==> src/rtl/tri_scan_driver_pkg.sv <==
// Shared types and constants for the triangle scan driver and its sign collector.
package tri_scan_pkg;

  localparam int unsigned CoordW = 11;
  localparam int unsigned PhLast = 2;

  typedef logic [CoordW-1:0] coord_t;

  typedef enum logic [2:0] {
    StIdle,
    StTrst,
    StLd0,
    StLd1,
    StLd2,
    StFeed,
    StDrain,
    StDone
  } state_e;

endpackage

==> src/rtl/tri_scan_driver_if.sv <==
// Control-side and tester-side signal bundle of the triangle scan driver.
interface tri_scan_if
  import tri_scan_pkg::*;
#(
  parameter int unsigned W = CoordW
) ();

  logic         start;
  logic [W-1:0] ax, ay, bx, by, cx, cy;
  logic         busy;
  logic         t_r;
  logic         t_re;
  logic [W-1:0] t_i1, t_i2;
  logic         t_s;
  logic         p_valid;
  logic [W-1:0] px, py;
  logic         p_in;
  logic         done;

  modport master (
    input  start, ax, ay, bx, by, cx, cy, t_s,
    output busy, t_r, t_re, t_i1, t_i2, p_valid, px, py, p_in, done
  );

  modport slave (
    output start, ax, ay, bx, by, cx, cy, t_s,
    input  busy, t_r, t_re, t_i1, t_i2, p_valid, px, py, p_in, done
  );

endinterface

==> src/rtl/tri_scan_driver_sign_collector.sv <==
// Delays each point strobe by the tester latency, gathers its three edge-sign bits
// and reports one inside/outside verdict with the point's coordinates.
module sign_collector #(
  parameter int unsigned W        = 11,
  parameter int unsigned SIGN_LAT = 3
) (
  input  logic         clk_i,
  input  logic         rst_i,
  input  logic         strobe_i,
  input  logic [W-1:0] x_i,
  input  logic [W-1:0] y_i,
  input  logic         t_s_i,
  output logic         p_valid_o,
  output logic [W-1:0] px_o,
  output logic [W-1:0] py_o,
  output logic         p_in_o
);

  logic [SIGN_LAT-1:0] stb_q;
  logic [W-1:0]        dx_q [SIGN_LAT];
  logic [W-1:0]        dy_q [SIGN_LAT];

  logic [1:0]   cnt_q, cnt_d;
  logic [2:0]   sh_q, sh_d;
  logic [W-1:0] lx_q, lx_d, ly_q, ly_d;
  logic         p_valid_q, p_valid_d;
  logic [W-1:0] px_q, px_d, py_q, py_d;
  logic         p_in_q, p_in_d;
  logic         exit_stb;

  assign exit_stb = stb_q[SIGN_LAT-1];

  always_ff @(posedge clk_i or posedge rst_i) begin
    if (rst_i) begin
      stb_q <= '0;
      for (int i = 0; i < SIGN_LAT; i++) begin
        dx_q[i] <= '0;
        dy_q[i] <= '0;
      end
    end else begin
      stb_q[0] <= strobe_i;
      dx_q[0]  <= x_i;
      dy_q[0]  <= y_i;
      for (int i = 1; i < SIGN_LAT; i++) begin
        stb_q[i] <= stb_q[i-1];
        dx_q[i]  <= dx_q[i-1];
        dy_q[i]  <= dy_q[i-1];
      end
    end
  end

  // cnt_q: 0 = waiting for a strobe, 1/2 = e0 already held, sampling e1/e2.
  always_comb begin
    cnt_d     = cnt_q;
    sh_d      = sh_q;
    lx_d      = lx_q;
    ly_d      = ly_q;
    p_valid_d = 1'b0;
    px_d      = px_q;
    py_d      = py_q;
    p_in_d    = p_in_q;
    unique case (cnt_q)
      2'd0: begin
        if (exit_stb) begin
          sh_d  = {sh_q[1:0], t_s_i};
          lx_d  = dx_q[SIGN_LAT-1];
          ly_d  = dy_q[SIGN_LAT-1];
          cnt_d = 2'd1;
        end
      end
      2'd1: begin
        sh_d  = {sh_q[1:0], t_s_i};
        cnt_d = 2'd2;
      end
      2'd2: begin
        sh_d      = {sh_q[1:0], t_s_i};
        cnt_d     = 2'd0;
        p_valid_d = 1'b1;
        px_d      = lx_q;
        py_d      = ly_q;
        p_in_d    = (sh_q[1] == sh_q[0]) && (sh_q[0] == t_s_i);
      end
      default: cnt_d = 2'd0;
    endcase
  end

  always_ff @(posedge clk_i or posedge rst_i) begin
    if (rst_i) begin
      cnt_q     <= 2'd0;
      sh_q      <= 3'd0;
      lx_q      <= '0;
      ly_q      <= '0;
      p_valid_q <= 1'b0;
      px_q      <= '0;
      py_q      <= '0;
      p_in_q    <= 1'b0;
    end else begin
      cnt_q     <= cnt_d;
      sh_q      <= sh_d;
      lx_q      <= lx_d;
      ly_q      <= ly_d;
      p_valid_q <= p_valid_d;
      px_q      <= px_d;
      py_q      <= py_d;
      p_in_q    <= p_in_d;
    end
  end

  assign p_valid_o = p_valid_q;
  assign px_o      = px_q;
  assign py_o      = py_q;
  assign p_in_o    = p_in_q;

endmodule

==> src/rtl/tri_scan_driver.sv <==
// Host-side driver for the point-in-triangle sign tester: loads the vertices, raster-scans
// the bounding box one point per three cycles and reports a verdict per pixel.
module tri_scan_driver
  import tri_scan_pkg::*;
#(
  parameter int unsigned W        = CoordW,
  parameter int unsigned SIGN_LAT = 3
) (
  input  logic       clk_i,
  input  logic       rst_i,
  tri_scan_if.master bus
);

  localparam int unsigned DrainLast = SIGN_LAT + 2;
  localparam int unsigned DrainW    = $clog2(DrainLast + 1);

  state_e state_q, state_d;

  logic [W-1:0] ax_q, ax_d, ay_q, ay_d, bx_q, bx_d, by_q, by_d, cx_q, cx_d, cy_q, cy_d;
  logic [W-1:0] xmin_q, xmin_d, xmax_q, xmax_d, ymin_q, ymin_d, ymax_q, ymax_d;
  logic [W-1:0] x_q, x_d, y_q, y_d;
  logic [1:0]   ph_q, ph_d;
  logic [DrainW-1:0] dcnt_q, dcnt_d;

  logic         busy_q, busy_d;
  logic         t_r_q, t_r_d;
  logic         t_re_q, t_re_d;
  logic [W-1:0] t_i1_q, t_i1_d, t_i2_q, t_i2_d;
  logic         done_q, done_d;

  function automatic logic [W-1:0] min3(input logic [W-1:0] a, b, c);
    logic [W-1:0] m;
    m = (a < b) ? a : b;
    return (m < c) ? m : c;
  endfunction

  function automatic logic [W-1:0] max3(input logic [W-1:0] a, b, c);
    logic [W-1:0] m;
    m = (a > b) ? a : b;
    return (m > c) ? m : c;
  endfunction

  always_comb begin
    state_d = state_q;
    ax_d = ax_q; ay_d = ay_q; bx_d = bx_q; by_d = by_q; cx_d = cx_q; cy_d = cy_q;
    xmin_d = xmin_q; xmax_d = xmax_q; ymin_d = ymin_q; ymax_d = ymax_q;
    x_d    = x_q;
    y_d    = y_q;
    ph_d   = ph_q;
    dcnt_d = dcnt_q;

    unique case (state_q)
      StIdle: begin
        if (bus.start) begin
          ax_d = bus.ax; ay_d = bus.ay; bx_d = bus.bx;
          by_d = bus.by; cx_d = bus.cx; cy_d = bus.cy;
          xmin_d  = min3(bus.ax, bus.bx, bus.cx);
          xmax_d  = max3(bus.ax, bus.bx, bus.cx);
          ymin_d  = min3(bus.ay, bus.by, bus.cy);
          ymax_d  = max3(bus.ay, bus.by, bus.cy);
          state_d = StTrst;
        end
      end
      StTrst: state_d = StLd0;
      StLd0:  state_d = StLd1;
      StLd1:  state_d = StLd2;
      StLd2: begin
        state_d = StFeed;
        x_d     = xmin_q;
        y_d     = ymin_q;
        ph_d    = 2'd0;
      end
      StFeed: begin
        if (ph_q == 2'(PhLast)) begin
          ph_d = 2'd0;
          // Compare before increment so xmax = all-ones never wraps the cursor.
          if (x_q == xmax_q) begin
            x_d = xmin_q;
            if (y_q == ymax_q) begin
              state_d = StDrain;
              dcnt_d  = '0;
            end else begin
              y_d = y_q + 1'b1;
            end
          end else begin
            x_d = x_q + 1'b1;
          end
        end else begin
          ph_d = ph_q + 2'd1;
        end
      end
      StDrain: begin
        if (dcnt_q == DrainW'(DrainLast)) begin
          state_d = StDone;
        end else begin
          dcnt_d = dcnt_q + 1'b1;
        end
      end
      StDone:  state_d = StIdle;
      default: state_d = StIdle;
    endcase

    // Outputs are registered, so they are decoded from the state being entered.
    busy_d = (state_d != StIdle);
    t_r_d  = (state_d == StIdle) || (state_d == StTrst);
    t_re_d = (state_d == StFeed) && (ph_d == 2'd0);
    done_d = (state_d == StDone);
    t_i1_d = '0;
    t_i2_d = '0;
    unique case (state_d)
      StLd0:   begin t_i1_d = ax_d; t_i2_d = ay_d; end
      StLd1:   begin t_i1_d = bx_d; t_i2_d = by_d; end
      StLd2:   begin t_i1_d = cx_d; t_i2_d = cy_d; end
      StFeed:  begin t_i1_d = x_d;  t_i2_d = y_d;  end
      default: ;
    endcase
  end

  always_ff @(posedge clk_i or posedge rst_i) begin
    if (rst_i) begin
      state_q <= StIdle;
      ax_q <= '0; ay_q <= '0; bx_q <= '0; by_q <= '0; cx_q <= '0; cy_q <= '0;
      xmin_q <= '0; xmax_q <= '0; ymin_q <= '0; ymax_q <= '0;
      x_q    <= '0;
      y_q    <= '0;
      ph_q   <= 2'd0;
      dcnt_q <= '0;
      busy_q <= 1'b0;
      t_r_q  <= 1'b1;
      t_re_q <= 1'b0;
      t_i1_q <= '0;
      t_i2_q <= '0;
      done_q <= 1'b0;
    end else begin
      state_q <= state_d;
      ax_q <= ax_d; ay_q <= ay_d; bx_q <= bx_d; by_q <= by_d; cx_q <= cx_d; cy_q <= cy_d;
      xmin_q <= xmin_d; xmax_q <= xmax_d; ymin_q <= ymin_d; ymax_q <= ymax_d;
      x_q    <= x_d;
      y_q    <= y_d;
      ph_q   <= ph_d;
      dcnt_q <= dcnt_d;
      busy_q <= busy_d;
      t_r_q  <= t_r_d;
      t_re_q <= t_re_d;
      t_i1_q <= t_i1_d;
      t_i2_q <= t_i2_d;
      done_q <= done_d;
    end
  end

  assign bus.busy = busy_q;
  assign bus.t_r  = t_r_q;
  assign bus.t_re = t_re_q;
  assign bus.t_i1 = t_i1_q;
  assign bus.t_i2 = t_i2_q;
  assign bus.done = done_q;

  sign_collector #(
    .W        (W),
    .SIGN_LAT (SIGN_LAT)
  ) u_collector (
    .clk_i     (clk_i),
    .rst_i     (rst_i),
    .strobe_i  (t_re_q),
    .x_i       (t_i1_q),
    .y_i       (t_i2_q),
    .t_s_i     (bus.t_s),
    .p_valid_o (bus.p_valid),
    .px_o      (bus.px),
    .py_o      (bus.py),
    .p_in_o    (bus.p_in)
  );

endmodule

==> src/flat_wrapper.sv <==
// flat-port wrapper written by rule: the top's interface ports become plain ports
module tri_scan_driver_flat import tri_scan_pkg::*;
#(
  parameter int unsigned W        = CoordW,
  parameter int unsigned SIGN_LAT = 3
)
  (clk_i, rst_i, bus_start, bus_ax, bus_ay, bus_bx, bus_by, bus_cx, bus_cy, bus_t_s, bus_busy, bus_t_r, bus_t_re, bus_t_i1, bus_t_i2, bus_p_valid, bus_px, bus_py, bus_p_in, bus_done);
  tri_scan_if #(.W(W)) bus_i ();
  input  logic clk_i;
  input  logic rst_i;
  input wire logic [$bits(bus_i.start)-1:0] bus_start;
  input wire logic [$bits(bus_i.ax)-1:0] bus_ax;
  input wire logic [$bits(bus_i.ay)-1:0] bus_ay;
  input wire logic [$bits(bus_i.bx)-1:0] bus_bx;
  input wire logic [$bits(bus_i.by)-1:0] bus_by;
  input wire logic [$bits(bus_i.cx)-1:0] bus_cx;
  input wire logic [$bits(bus_i.cy)-1:0] bus_cy;
  input wire logic [$bits(bus_i.t_s)-1:0] bus_t_s;
  output wire logic [$bits(bus_i.busy)-1:0] bus_busy;
  output wire logic [$bits(bus_i.t_r)-1:0] bus_t_r;
  output wire logic [$bits(bus_i.t_re)-1:0] bus_t_re;
  output wire logic [$bits(bus_i.t_i1)-1:0] bus_t_i1;
  output wire logic [$bits(bus_i.t_i2)-1:0] bus_t_i2;
  output wire logic [$bits(bus_i.p_valid)-1:0] bus_p_valid;
  output wire logic [$bits(bus_i.px)-1:0] bus_px;
  output wire logic [$bits(bus_i.py)-1:0] bus_py;
  output wire logic [$bits(bus_i.p_in)-1:0] bus_p_in;
  output wire logic [$bits(bus_i.done)-1:0] bus_done;
  assign bus_i.start = bus_start;
  assign bus_i.ax = bus_ax;
  assign bus_i.ay = bus_ay;
  assign bus_i.bx = bus_bx;
  assign bus_i.by = bus_by;
  assign bus_i.cx = bus_cx;
  assign bus_i.cy = bus_cy;
  assign bus_i.t_s = bus_t_s;
  assign bus_busy = bus_i.busy;
  assign bus_t_r = bus_i.t_r;
  assign bus_t_re = bus_i.t_re;
  assign bus_t_i1 = bus_i.t_i1;
  assign bus_t_i2 = bus_i.t_i2;
  assign bus_p_valid = bus_i.p_valid;
  assign bus_px = bus_i.px;
  assign bus_py = bus_i.py;
  assign bus_p_in = bus_i.p_in;
  assign bus_done = bus_i.done;
  tri_scan_driver #(.W(W), .SIGN_LAT(SIGN_LAT)) u_core (.clk_i(clk_i), .rst_i(rst_i), .bus(bus_i));
endmodule
==> config.mk <==
export PLATFORM = asap7
export DESIGN_NAME = tri_scan_driver_flat
export DESIGN_NICKNAME = d
export VERILOG_FILES = /design/src/rtl/tri_scan_driver_pkg.sv /design/src/rtl/tri_scan_driver_if.sv /design/src/rtl/tri_scan_driver_sign_collector.sv /design/src/rtl/tri_scan_driver.sv /design/src/flat_wrapper.sv
export SDC_FILE = /design/constraint.sdc
export NUM_CORES = 1
export LEC_CHECK = 0
export BUFFER_PORTS_ARGS = -buffer_cell BUFx2_ASAP7_75t_R
export CAP_MARGIN = 20
export CORE_ASPECT_RATIO = 1.4
export CORE_MARGIN = 2
export CORE_UTILIZATION = 35
export CORNER = BC
export DETAILED_ROUTE_END_ITERATION = 12
export GPL_TIMING_DRIVEN = 0
export MAX_ROUTING_LAYER = M5
export PLACE_DENSITY = 0.61
export SETUP_SLACK_MARGIN = 40.0
export SLEW_MARGIN = 20
export SYNTH_ARGS = -nofsm -noshare
export SYNTH_HDL_FRONTEND = slang
export SYNTH_SLANG_ARGS = --single-unit
==> constraint.sdc <==
# times in ps, capacitances in fF
create_clock -name clk_i -period 900 [get_ports clk_i]
set_clock_uncertainty 10 [all_clocks]
set_input_delay 180 -clock clk_i [delete_from_list [all_inputs] [get_ports clk_i]]
set_output_delay 180 -clock clk_i [all_outputs]
set_load 1 [all_outputs]
### After elaboration in Yosys (flattened, before gate mapping)

Index checks and enable logic that the tools add are counted.

| cells by class | value |
|---|---|
| $add $sub $neg | 4 |
| $mul | 0 |
| divide/modulo/power cells | 0 |
| magnitude comparators | 8 |
| equal/unequal tests | 26 |
| shift-type cells | 0 |
| muxes and demuxes | 47 |
| bitwise operators | 0 |
| reduce and logical (&&, ||, !) cells | 15 |

Operators with widths:

| cell | count |
|---|---|
| 11-bit 2-to-1 mux | 25 |
| 11-bit case mux with 4 select lines | 2 |
| 11-bit greater-than comparator | 4 |
| 11-bit less-than comparator | 4 |
| 11-bit case mux with 2 select lines | 2 |
| 3-bit 2-to-1 mux | 9 |
| 3-bit == test, second input constant | 8 |
| 3-bit case mux with 8 select lines | 1 |
| 11-bit by 1-bit adder with 11-bit output, second input constant | 2 |
| 11-bit == test | 2 |
| 3-bit by 2-bit == test with 1-bit output, second input constant | 4 |
| 2-bit case mux with 2 select lines | 3 |
| 3-bit by 1-bit == test with 1-bit output, second input constant | 2 |
| 3-bit logical NOT | 2 |
| 2-bit 2-to-1 mux | 3 |
| 2-bit by 1-bit inequality test with 1-bit output, second input constant | 3 |
| 3-bit case mux with 2 select lines | 1 |
| 2-bit AND reduction | 3 |
| 5-bit AND reduction | 1 |
| 2-bit == test, second input constant | 2 |
| 2-bit logical NOT | 2 |
| 2-bit inequality test, second input constant | 2 |
| 2-bit nonzero test | 2 |
| 3-bit by 1-bit adder with 3-bit output, second input constant | 1 |
| other kinds (8) | 10 |

| storage, ports and cells | value |
|---|---|
| register bits | 285 |
| bits in latches | 0 |
| RAM bits | 0 |
| bits in read-only memories | 0 |
| bits of input ports | 70 |
| output and inout port bits | 50 |
| logic and storage cells | 136 |
| memories kept | 0 |

### Logic depth before layout (Yosys ltp)

Gate-level depths: netlist of run 1.

| logic depth | value |
|---|---|
| word-level depth | 7 |
| mapped depth | 16 |
| mapped depth without buffers | 11 |

### Cells and area by module

A second synthesis of run 1 with hierarchy kept.

| second synthesis, totals | value |
|---|---|
| cell total of the unflattened synthesis | 1575 |
| area, all modules | 237.027 um^2 |

By module, submodules not included:

| module | times used | cells an instance | area an instance (um^2) | sequential area each (um^2) |
|---|---|---|---|---|
| tri_scan_driver | 1 | 1258 | 176.010 | 62.927 |
| sign_collector | 1 | 317 | 61.017 | 45.111 |

### Worst setup path before layout of run 1

OpenSTA, ideal clock, no wires.

| timing | value |
|---|---|
| path type | in2reg |
| start | in bus_by[8] |
| end | reg u_core.ymax_q[0] |
| setup time | 14.7 ps |
| data arrival time | 488.9 ps |
| required time | 875.3 ps |
| setup slack | 386.4 ps |
| stages on the path | 14 |
| buffers on the path | 3 |
| cell sequence | BUFx2 -> INVx2 -> OA222x2 -> AND4x2 -> NOR3x2 -> BUFx4f -> AO32x1 -> AOI21x1 -> AND5x1 -> AND4x1 -> AO221x1 -> BUFx6f -> AO21x1 -> AO31x2 |

| on the way | value |
|---|---|
| cells in the longest elaborated chain, start to end | 4 |

Ends and longest elaborated chain:

| item | line | RTL |
|---|---|---|
| start, declared | flat_wrapper.sv:15 | `input wire logic [$bits(bus_i.by)-1:0] bus_by;` |
| 11-bit greater-than comparator | tri_scan_driver.sv:39 | `m = (a > b) ? a : b;` |
| 11-bit 2-to-1 mux (*) | tri_scan_driver.sv:39 |  |
| 11-bit greater-than comparator | tri_scan_driver.sv:40 | `return (m > c) ? m : c;` |
| 11-bit 2-to-1 mux (*) | tri_scan_driver.sv:40 |  |
| end signal, assigned | tri_scan_driver.sv:137 | `xmin_q <= xmin_d; xmax_q <= xmax_d; ymin_q <= ymin_d; ymax_q <= ymax_d;` |
| end, declared | tri_scan_driver.sv:20 | `logic [W-1:0] xmin_q, xmin_d, xmax_q, xmax_d, ymin_q, ymin_d, ymax_q, ymax_d;` |

Every way passes the cells marked *; elsewhere a longest branch is shown, timed or not.
A chain may end at the register's enable or synchronous reset.

### Final worst setup path of run 1

| timing | value |
|---|---|
| start | in bus_ax[10] |
| end | reg u_core.xmax_q[0] |

| on the way | value |
|---|---|
| cells in the longest elaborated chain, start to end | 4 |

Ends and longest elaborated chain:

| item | line | RTL |
|---|---|---|
| start, declared | flat_wrapper.sv:12 | `input wire logic [$bits(bus_i.ax)-1:0] bus_ax;` |
| 11-bit greater-than comparator | tri_scan_driver.sv:39 |  |
| 11-bit 2-to-1 mux (*) | tri_scan_driver.sv:39 |  |
| 11-bit greater-than comparator | tri_scan_driver.sv:40 |  |
| 11-bit 2-to-1 mux (*) | tri_scan_driver.sv:40 |  |
| end signal, assigned | tri_scan_driver.sv:137 |  |
| end, declared | tri_scan_driver.sv:20 |  |

Marks and branches as above.

==> results of run 1 <==
## cell type report
type / instances / area share
Buffer: 96 / 0.0281
Clock buffer: 24 / 0.0226
Clock inverter: 3 / 0.000849
Inverter: 194 / 0.0312
Multi-Input combinational cell: 1044 / 0.423
Sequential cell: 285 / 0.393
Tap cell: 228 / 0.0242
Tie cell: 285 / 0.0454
Timing Repair Buffer: 107 / 0.0311
## layer usage
layer	GRT usage	wire, um
M7	-	0
M6	-	0
M4	0.0143	453
M2	0.154	2000
M3	0.170	3140
M5	0.0169	187
## power by group through the flow
stage	Clock, W	Combinational [W]	Sequential, W
4_1_cts	0.000363	0.00108	0.000958
3_3_place_gp	0	0.00107	0.000977
6_report	0.000355	0.00108	0.000957
5_1_grt	0.000376	0.00113	0.000969
3_5_place_dp	0	0.00108	0.000969
2_1_floorplan	0	0.000903	0.000948
## how the worst min path moves through the flow
stage | to | cells after the start | start
3_3_place_gp | u_core.u_collector.dx_q[19] | 1 | u_core.u_collector.dx_q[30]
5_1_grt | u_core.u_collector.dy_q[18] | 1 | u_core.u_collector.dy_q[29]
3_5_place_dp | u_core.u_collector.dx_q[9] | 1 | u_core.u_collector.dx_q[20]
4_1_cts | u_core.u_collector.dy_q[13] | 1 | u_core.u_collector.dy_q[24]
6_report | u_core.u_collector.dx_q[10] | 1 | u_core.u_collector.dx_q[21]
2_1_floorplan | u_core.u_collector.dx_q[0] | 1 | u_core.u_collector.dx_q[11]
## worst max-delay path, delay by kind of cell
kind	cells	cell delay, ps
simple gates	3	79
compound gates	8	216
buf+inv	3	50
## layout by cell type, fill, tap and decap left out, drive strengths merged, types with 72 or more instances in the layout
cell type	count
AND2	85
AO21	165
BUF	227
DFFASRHQN	285
INV	197
NAND2	80
NOR2	93
OA21	88
OR3	72
TIEHI	285
## per-stage QoR
step | total power (W) | hold slack [ps] | instances | utilization
finish | 0.00239 | 15.4 | 2266 | 0.404
global route | 0.00247 | 17.5 | 2266 | 0.404
CTS | 0.00240 | 16.3 | 2266 | 0.404
detailed placement | 0.00205 | 21.1 | 2239 | 0.395
global placement | 0.00204 | 21.3 | 2236 | 0.393
floorplan | 0.00185 | 20.8 | 1904 | -
## cell families (layout without fill, tap and decap cells)
logic type	count (synthesis)	after routing
compound gates	524	524
simple gates	454	454
buf+inv	290	424
flops	285	285
xor+xnor	57	57
fa+ha+maj	9	9
other cells	1	285
==> results.md, run 1 <==
* Final wirelength at just under 6000 um
* Adder-Cell Fraction of Synth Area at 0.00491
* Syn. warnings at 1
* Dpl ws at approximately 350 ps
* Multi-input combinational cell area at ~120 sq um
* Area contributors post-synth: DFFASRHQNx1 45%, AO21x1 6.0%, OA21x2 3.7%, INVx1 3.5%, NOR2x1 3.4%
* Most common cell in the netlist: DFFASRHQNx1
* DRT iter0 DRCs at between 400 and 500
* Outcome: finished, final reports clean
* Critical path peak fanout at 10
* Chip width at around 26 um
* Post-synthesis xor/xnor area fraction at 0.0382
* Slew @ Worst Pin at 187 ps
* Async SR Flop Fraction at 1.00
* Sequential Area at around 110 sq um
* Arr. time, crit path at 531 ps
* CORE AREA at between 600 and 700 sq um
* Initial Util at 0.354
* Largest family of logic cells by synthesized area: compound AO/OA/AOI/OAI gates
* Post-synthesis compound-gate area fraction at 0.266
* Net Sw Frac at 0.364
* Area growth syn-to-layout at 14.2%
* Clk pin slew, worst setup/hold paths at approximately 13 ps
* Internal reg-to-reg setup slack at just over 500 ps
* Ant diodes at 0
* Post-synth cell types at between 50 and 60
* Critical path origin: bus_ax[10]
* Vias in the first global route at between 15000 and 20000
* Fillcell total at around 3400
* Fraction of layout cells with a size suffix above 1 at 0.284
* Relative slew slack at 0.416
* Worst vdd ir at approximately 3.9 mV
* Req. time, crit path at ~940 ps
* Worst-path cell chain: BUFx2 -> NAND2x1 -> AOI221x1 -> AO22x2 -> BUFx6f -> AO221x2 -> NAND2x1 -> AO21x2 -> OA21x2 -> AND4x1 -> BUFx6f -> AOI221x1 -> OA21x2 -> OAI22x1
* DRC at 0
* Crit path time final at about 490 ps
* GRT Resource Usage Total at 0.0963
* Area share of the largest cell type after synthesis at 0.449
* Postcts setup bufs at 0
* Hold crit path type: reg2reg
* Final hold vios at 0
* Crit path capture: u_core.xmax_q[0]
* Clock Latency Late Sink at around 66 ps
* Crit end category: flop
* Design area at roughly 270 sq um
* GPL Wtd Cong at ~0.66
* Htree depth at 1
* Detail Route Antenna Nets at 0
* DRT Pass-1 Iters at 5
* Peak Freq at around 2000 MHz
* Die height at about 35 um
* DR vias/cell at roughly 7.2
* Flop pwr share at 0.401
* RSZ-0062 raised after global routing: no
* Num rows at 114
* Critical register-to-register path endpoint: u_core.bus.t_i2[10]
* Worst r2r path cells at 12
* Clock Tree Root: BUFx8
* Power share of the clock group at 0.149
* Area share of and/or/nand/nor cells after synthesis at 0.174
* Int Pwr at between 0.0015 and 0.002 W
* CTS buffer count at 16
* Die area at ~920 sq um
* Overflow left after global routing at 0
* Crit-path slowest cell: AOI221x1
* MaxCap Viol Count at 0
* Worst r2r src: u_core.x_q[8]
* Post-cts resize count at 0
* DR WL/cell at between 2 and 3 um
* Setup TNS at 0 ps
* Largest net degree at the start of global routing at 84
* Detailed placer's ending HPWL at ~4700 um
* Nets at between 2000 and 2500
* Worst path max stage delay at ~44 ps
* Area post-placement at about 270 sq um
* Post-Synthesis Cells at roughly 1600
* Clk buf depth at 3
* Psw at between 0.0008 and 0.0009 W
* Worst setup margin at ~400 ps
* Final Max Tran Viols at 0
* Post-Synthesis Cell Area at roughly 240 sq um
* Synthesis-stage register bit count at roughly 290
* Synth top cells by count: 285 x DFFASRHQNx1, 193 x INVx1, 164 x AO21x1
* Global-route wire length before repair at 8650 um
* Post-synth top area cell: DFFASRHQNx1
* Combinational share of power at 0.450
* Leak Pwr at 129 nW
* # hold bufs at CTS at 0
* I/O Pins at 120
* Power density over cell area at 8700 nW/um^2
* Post-synthesis sequential area ratio at 0.449
* Biggest regs: u_core.u_collector.dx_q (33), u_core.u_collector.dy_q (33)
* Clock sinks at 285
* Via count at around 16000
* Setup violators final at 0
* Syn avg cell area at around 0.15 sq um
* PortBufs at 104
* Crit share post-route at 0.549
* Synth Flop Type: DFFASRHQNx1
* Crit Path Category: in2reg
* CTS tree: done
* CP Launch Type: primary input
No activity file was read; power rests on OpenSTA's default activity.
==> inputs of run 2 (changes only) <==
==> constraint.sdc (replaced) <==
# times in ps, capacitances in fF
create_clock -name clk_i -period 420 [get_ports clk_i]
set_clock_uncertainty 10 [all_clocks]
set_input_delay 84 -clock clk_i [delete_from_list [all_inputs] [get_ports clk_i]]
set_output_delay 84 -clock clk_i [all_outputs]
set_load 1 [all_outputs]
==> results.md, run 2 (same netlist as run 1, synthesis figures left out) <==
* DR WL/cell at 2.55 um (about the same)
* Clk buf depth at 3 (unchanged)
* Initial Util at 0.354 (unchanged)
* Htree depth at 1 (unchanged)
* CP most frequent cell: OR4x1
* DR vias/cell at 7.27 (was 7.19)
* Worst vdd ir at 11.9 mV (was 3.90 mV)
* CTS buffer count at 16 (unchanged)
* Hold crit path type: reg2reg (unchanged)
* Critical path peak fanout at 9 (was 10)
* I/O Pins at 120 (unchanged)
* Via count at 16600 (was 16300)
* Clock Tree Root: BUFx8 (unchanged)
* MaxCap Viol Count at 0 (unchanged)
* Worst path max stage delay at 48 ps (was 44 ps)
* Arr. time, crit path at 415 ps (was 531 ps)
* CTS tree: done (unchanged)
* Placed insts at 2239 (unchanged)
* DRT Pass-1 Iters at 4 (was 5)
* Clk pin slew, worst setup/hold paths at 15 ps (was 13 ps)
* Final Max Tran Viols at 0 (unchanged)
* Peak Freq at 2670 MHz
* Leak Pwr at 133 nW (was 129 nW)
* Fillcell total at 3338 (was 3369)
* Power density over cell area at 18600 nW/um^2 (was 8700 nW/um^2)
* Crit end category: flop (unchanged)
* Design area at 278 sq um (was 275 sq um)
* Leading cell types in the layout, fill and taps excluded: 285 x DFFASRHQNx1, 285 x TIEHIx1, 190 x INVx1 (was 285 x DFFASRHQNx1, 285 x TIEHIx1, 192 x INVx1)
* Clock Latency Late Sink at 67 ps (was 66 ps)
* # hold bufs at CTS at 0 (unchanged)
* Clock sinks at 285 (unchanged)
* RSZ-0062 raised after global routing: yes (was no)
* Final hold vios at 0 (unchanged)
* Largest net degree at the start of global routing at 92 (was 84)
* Setup violators final at 0 (unchanged)
* CP Launch Type: flop (was primary input)
* CORE AREA at 680 sq um (unchanged)
* Area growth syn-to-layout at 15.7% (was 14.2%)
* Num rows at 114 (unchanged)
* Slew @ Worst Pin at 230 ps (was 187 ps)
* Req. time, crit path at 460 ps (was 937 ps)
* Final wirelength at 5810 um (was 5780 um)
* M4 wire len at 452 um (was 453 um)
* Crit share post-route at 0.892
* CP bufs+invs at 1 (was 3)
* Area post-placement at 270 sq um (was 268 sq um)
* Nets at 2110 (was 2099)
* Chip width at 26.2 um (unchanged)
* Routed wl M3 at 3110 um (was 3140 um)
* Die area at 916 sq um (unchanged)
* Global-route wire length before repair at 8720 um (was 8650 um)
* DRC at 0 (unchanged)
* Biggest regs: u_core.u_collector.dx_q (33), u_core.u_collector.dy_q (33) (unchanged)
* DRT iter0 DRCs at 367 (was 440)
* DRT M2 WL at 2040 um (was 2000 um)
* Crit-path slowest cell: DFFASRHQNx1 (was AOI221x1)
* Detailed placer's ending HPWL at 4610 um (was 4650 um)
* Fraction of layout cells with a size suffix above 1 at 0.295 (was 0.284)
* PortBufs at 104 (unchanged)
* Ant diodes at 0 (unchanged)
* GPL Wtd Cong at 0.657 (was 0.658)
* Outcome: finished, final reports clean (unchanged)
* Vias in the first global route at 15100 (about the same)
* Die height at 35.0 um (unchanged)
* Non-Filler Instances at 2278 (was 2266)
* Crit Path Category: reg2reg (was in2reg)
* Delay-heaviest family, CP: simple AND/OR/NAND/NOR gates (was compound AO/OA/AOI/OAI gates)
* Relative slew slack at 0.282 (was 0.416)
* GRT Resource Usage Total at 0.0973 (was 0.0963)
* Overflow left after global routing at 0 (unchanged)
* Worst-path cell chain: XOR2x2 -> OR4x1 -> OR4x1 -> OR2x2 -> BUFx3 -> OR3x2 -> OR4x1 -> OR3x2 -> OR3x1 -> AO21x1 -> AOI21x1 -> AO22x1 (was BUFx2 -> NAND2x1 -> AOI221x1 -> AO22x2 -> BUFx6f -> AO221x2 -> NAND2x1 -> AO21x2 -> OA21x2 -> AND4x1 -> BUFx6f -> AOI221x1 -> OA21x2 -> OAI22x1)
* Crit path time final at roughly 370 ps
* Detail Route Antenna Nets at 0 (unchanged)
-- run 2: power breakdown --
part	internal [W]	total (W)	switching (W)
Combinational	0.00115	0.00234	0.00119
Clock	0.000413	0.000777	0.000363
Sequential	0.00171	0.00205	0.000337
Total	0.00328	0.00516	0.00189
-- run 2: worst paths after layout --
| kind | from | to | slack (ps) | cells past startpoint |
|---|---|---|---|---|
| worst min register to register | u_core.u_collector.dy_q[13] | u_core.u_collector.dy_q[2] | 15 | 1 |
| min in group asynchronous | rst_i | u_core.u_collector.px_o[5] | 17 | 2 |
| worst max register to register | u_core.x_q[8] | u_core.bus.t_i2[10] | 45 | 12 |
| worst max-delay path | u_core.x_q[8] | u_core.bus.t_i2[10] | 45 | 12 |
| worst min-delay path | u_core.u_collector.dy_q[13] | u_core.u_collector.dy_q[2] | 15 | 1 |
| max in group asynchronous | rst_i | u_core.bus.t_r | 249 | 3 |
-- run 2: layout make-up --
cell class              instances  area (sq um)  area share
clock inverters                 5         0.656     0.00236
multi-input cells            1044           117       0.421
clock buffers                  23          6.12      0.0220
tie cells                     285          12.5      0.0448
flip-flops and latches        285           108       0.388
repair buffers                118          9.56      0.0344
inverters                     194          8.65      0.0311
plain buffers                  96          8.95      0.0322
well taps                     228          6.65      0.0239
-- run 2: through the flow --
step	setup WS, ps	hold slack, ps	setup TNS [ps]	total power [W]	utilization
3_5_place_dp	-38.2	21.1	-825	0.00440	0.397
5_1_grt	39.5	14.9	0	0.00535	0.409
3_3_place_gp	-36.2	21.2	-821	0.00438	0.396
2_1_floorplan	11.9	20.8	0	0.00397	-
6_report	45.3	14.7	0	0.00516	0.409
4_1_cts	40.3	14.3	0	0.00518	0.408
-- run 2: routing by layer --
| layer | GRT usage | part of all wire |
|---|---|---|
| M3 | 0.167 | 0.54 |
| M2 | 0.158 | 0.35 |
| M6 | - | 0 |
| M7 | - | 0 |
| M5 | 0.0194 | 0.035 |
| M4 | 0.0156 | 0.078 |
-- run 2: timing repair --
action                                  CTS  global route
gates cloned                              0             0
gates resized for setup                   0             6
setup buffers                             5             6
pin swaps                                 1             5
endpoints found under the setup margin   11            26
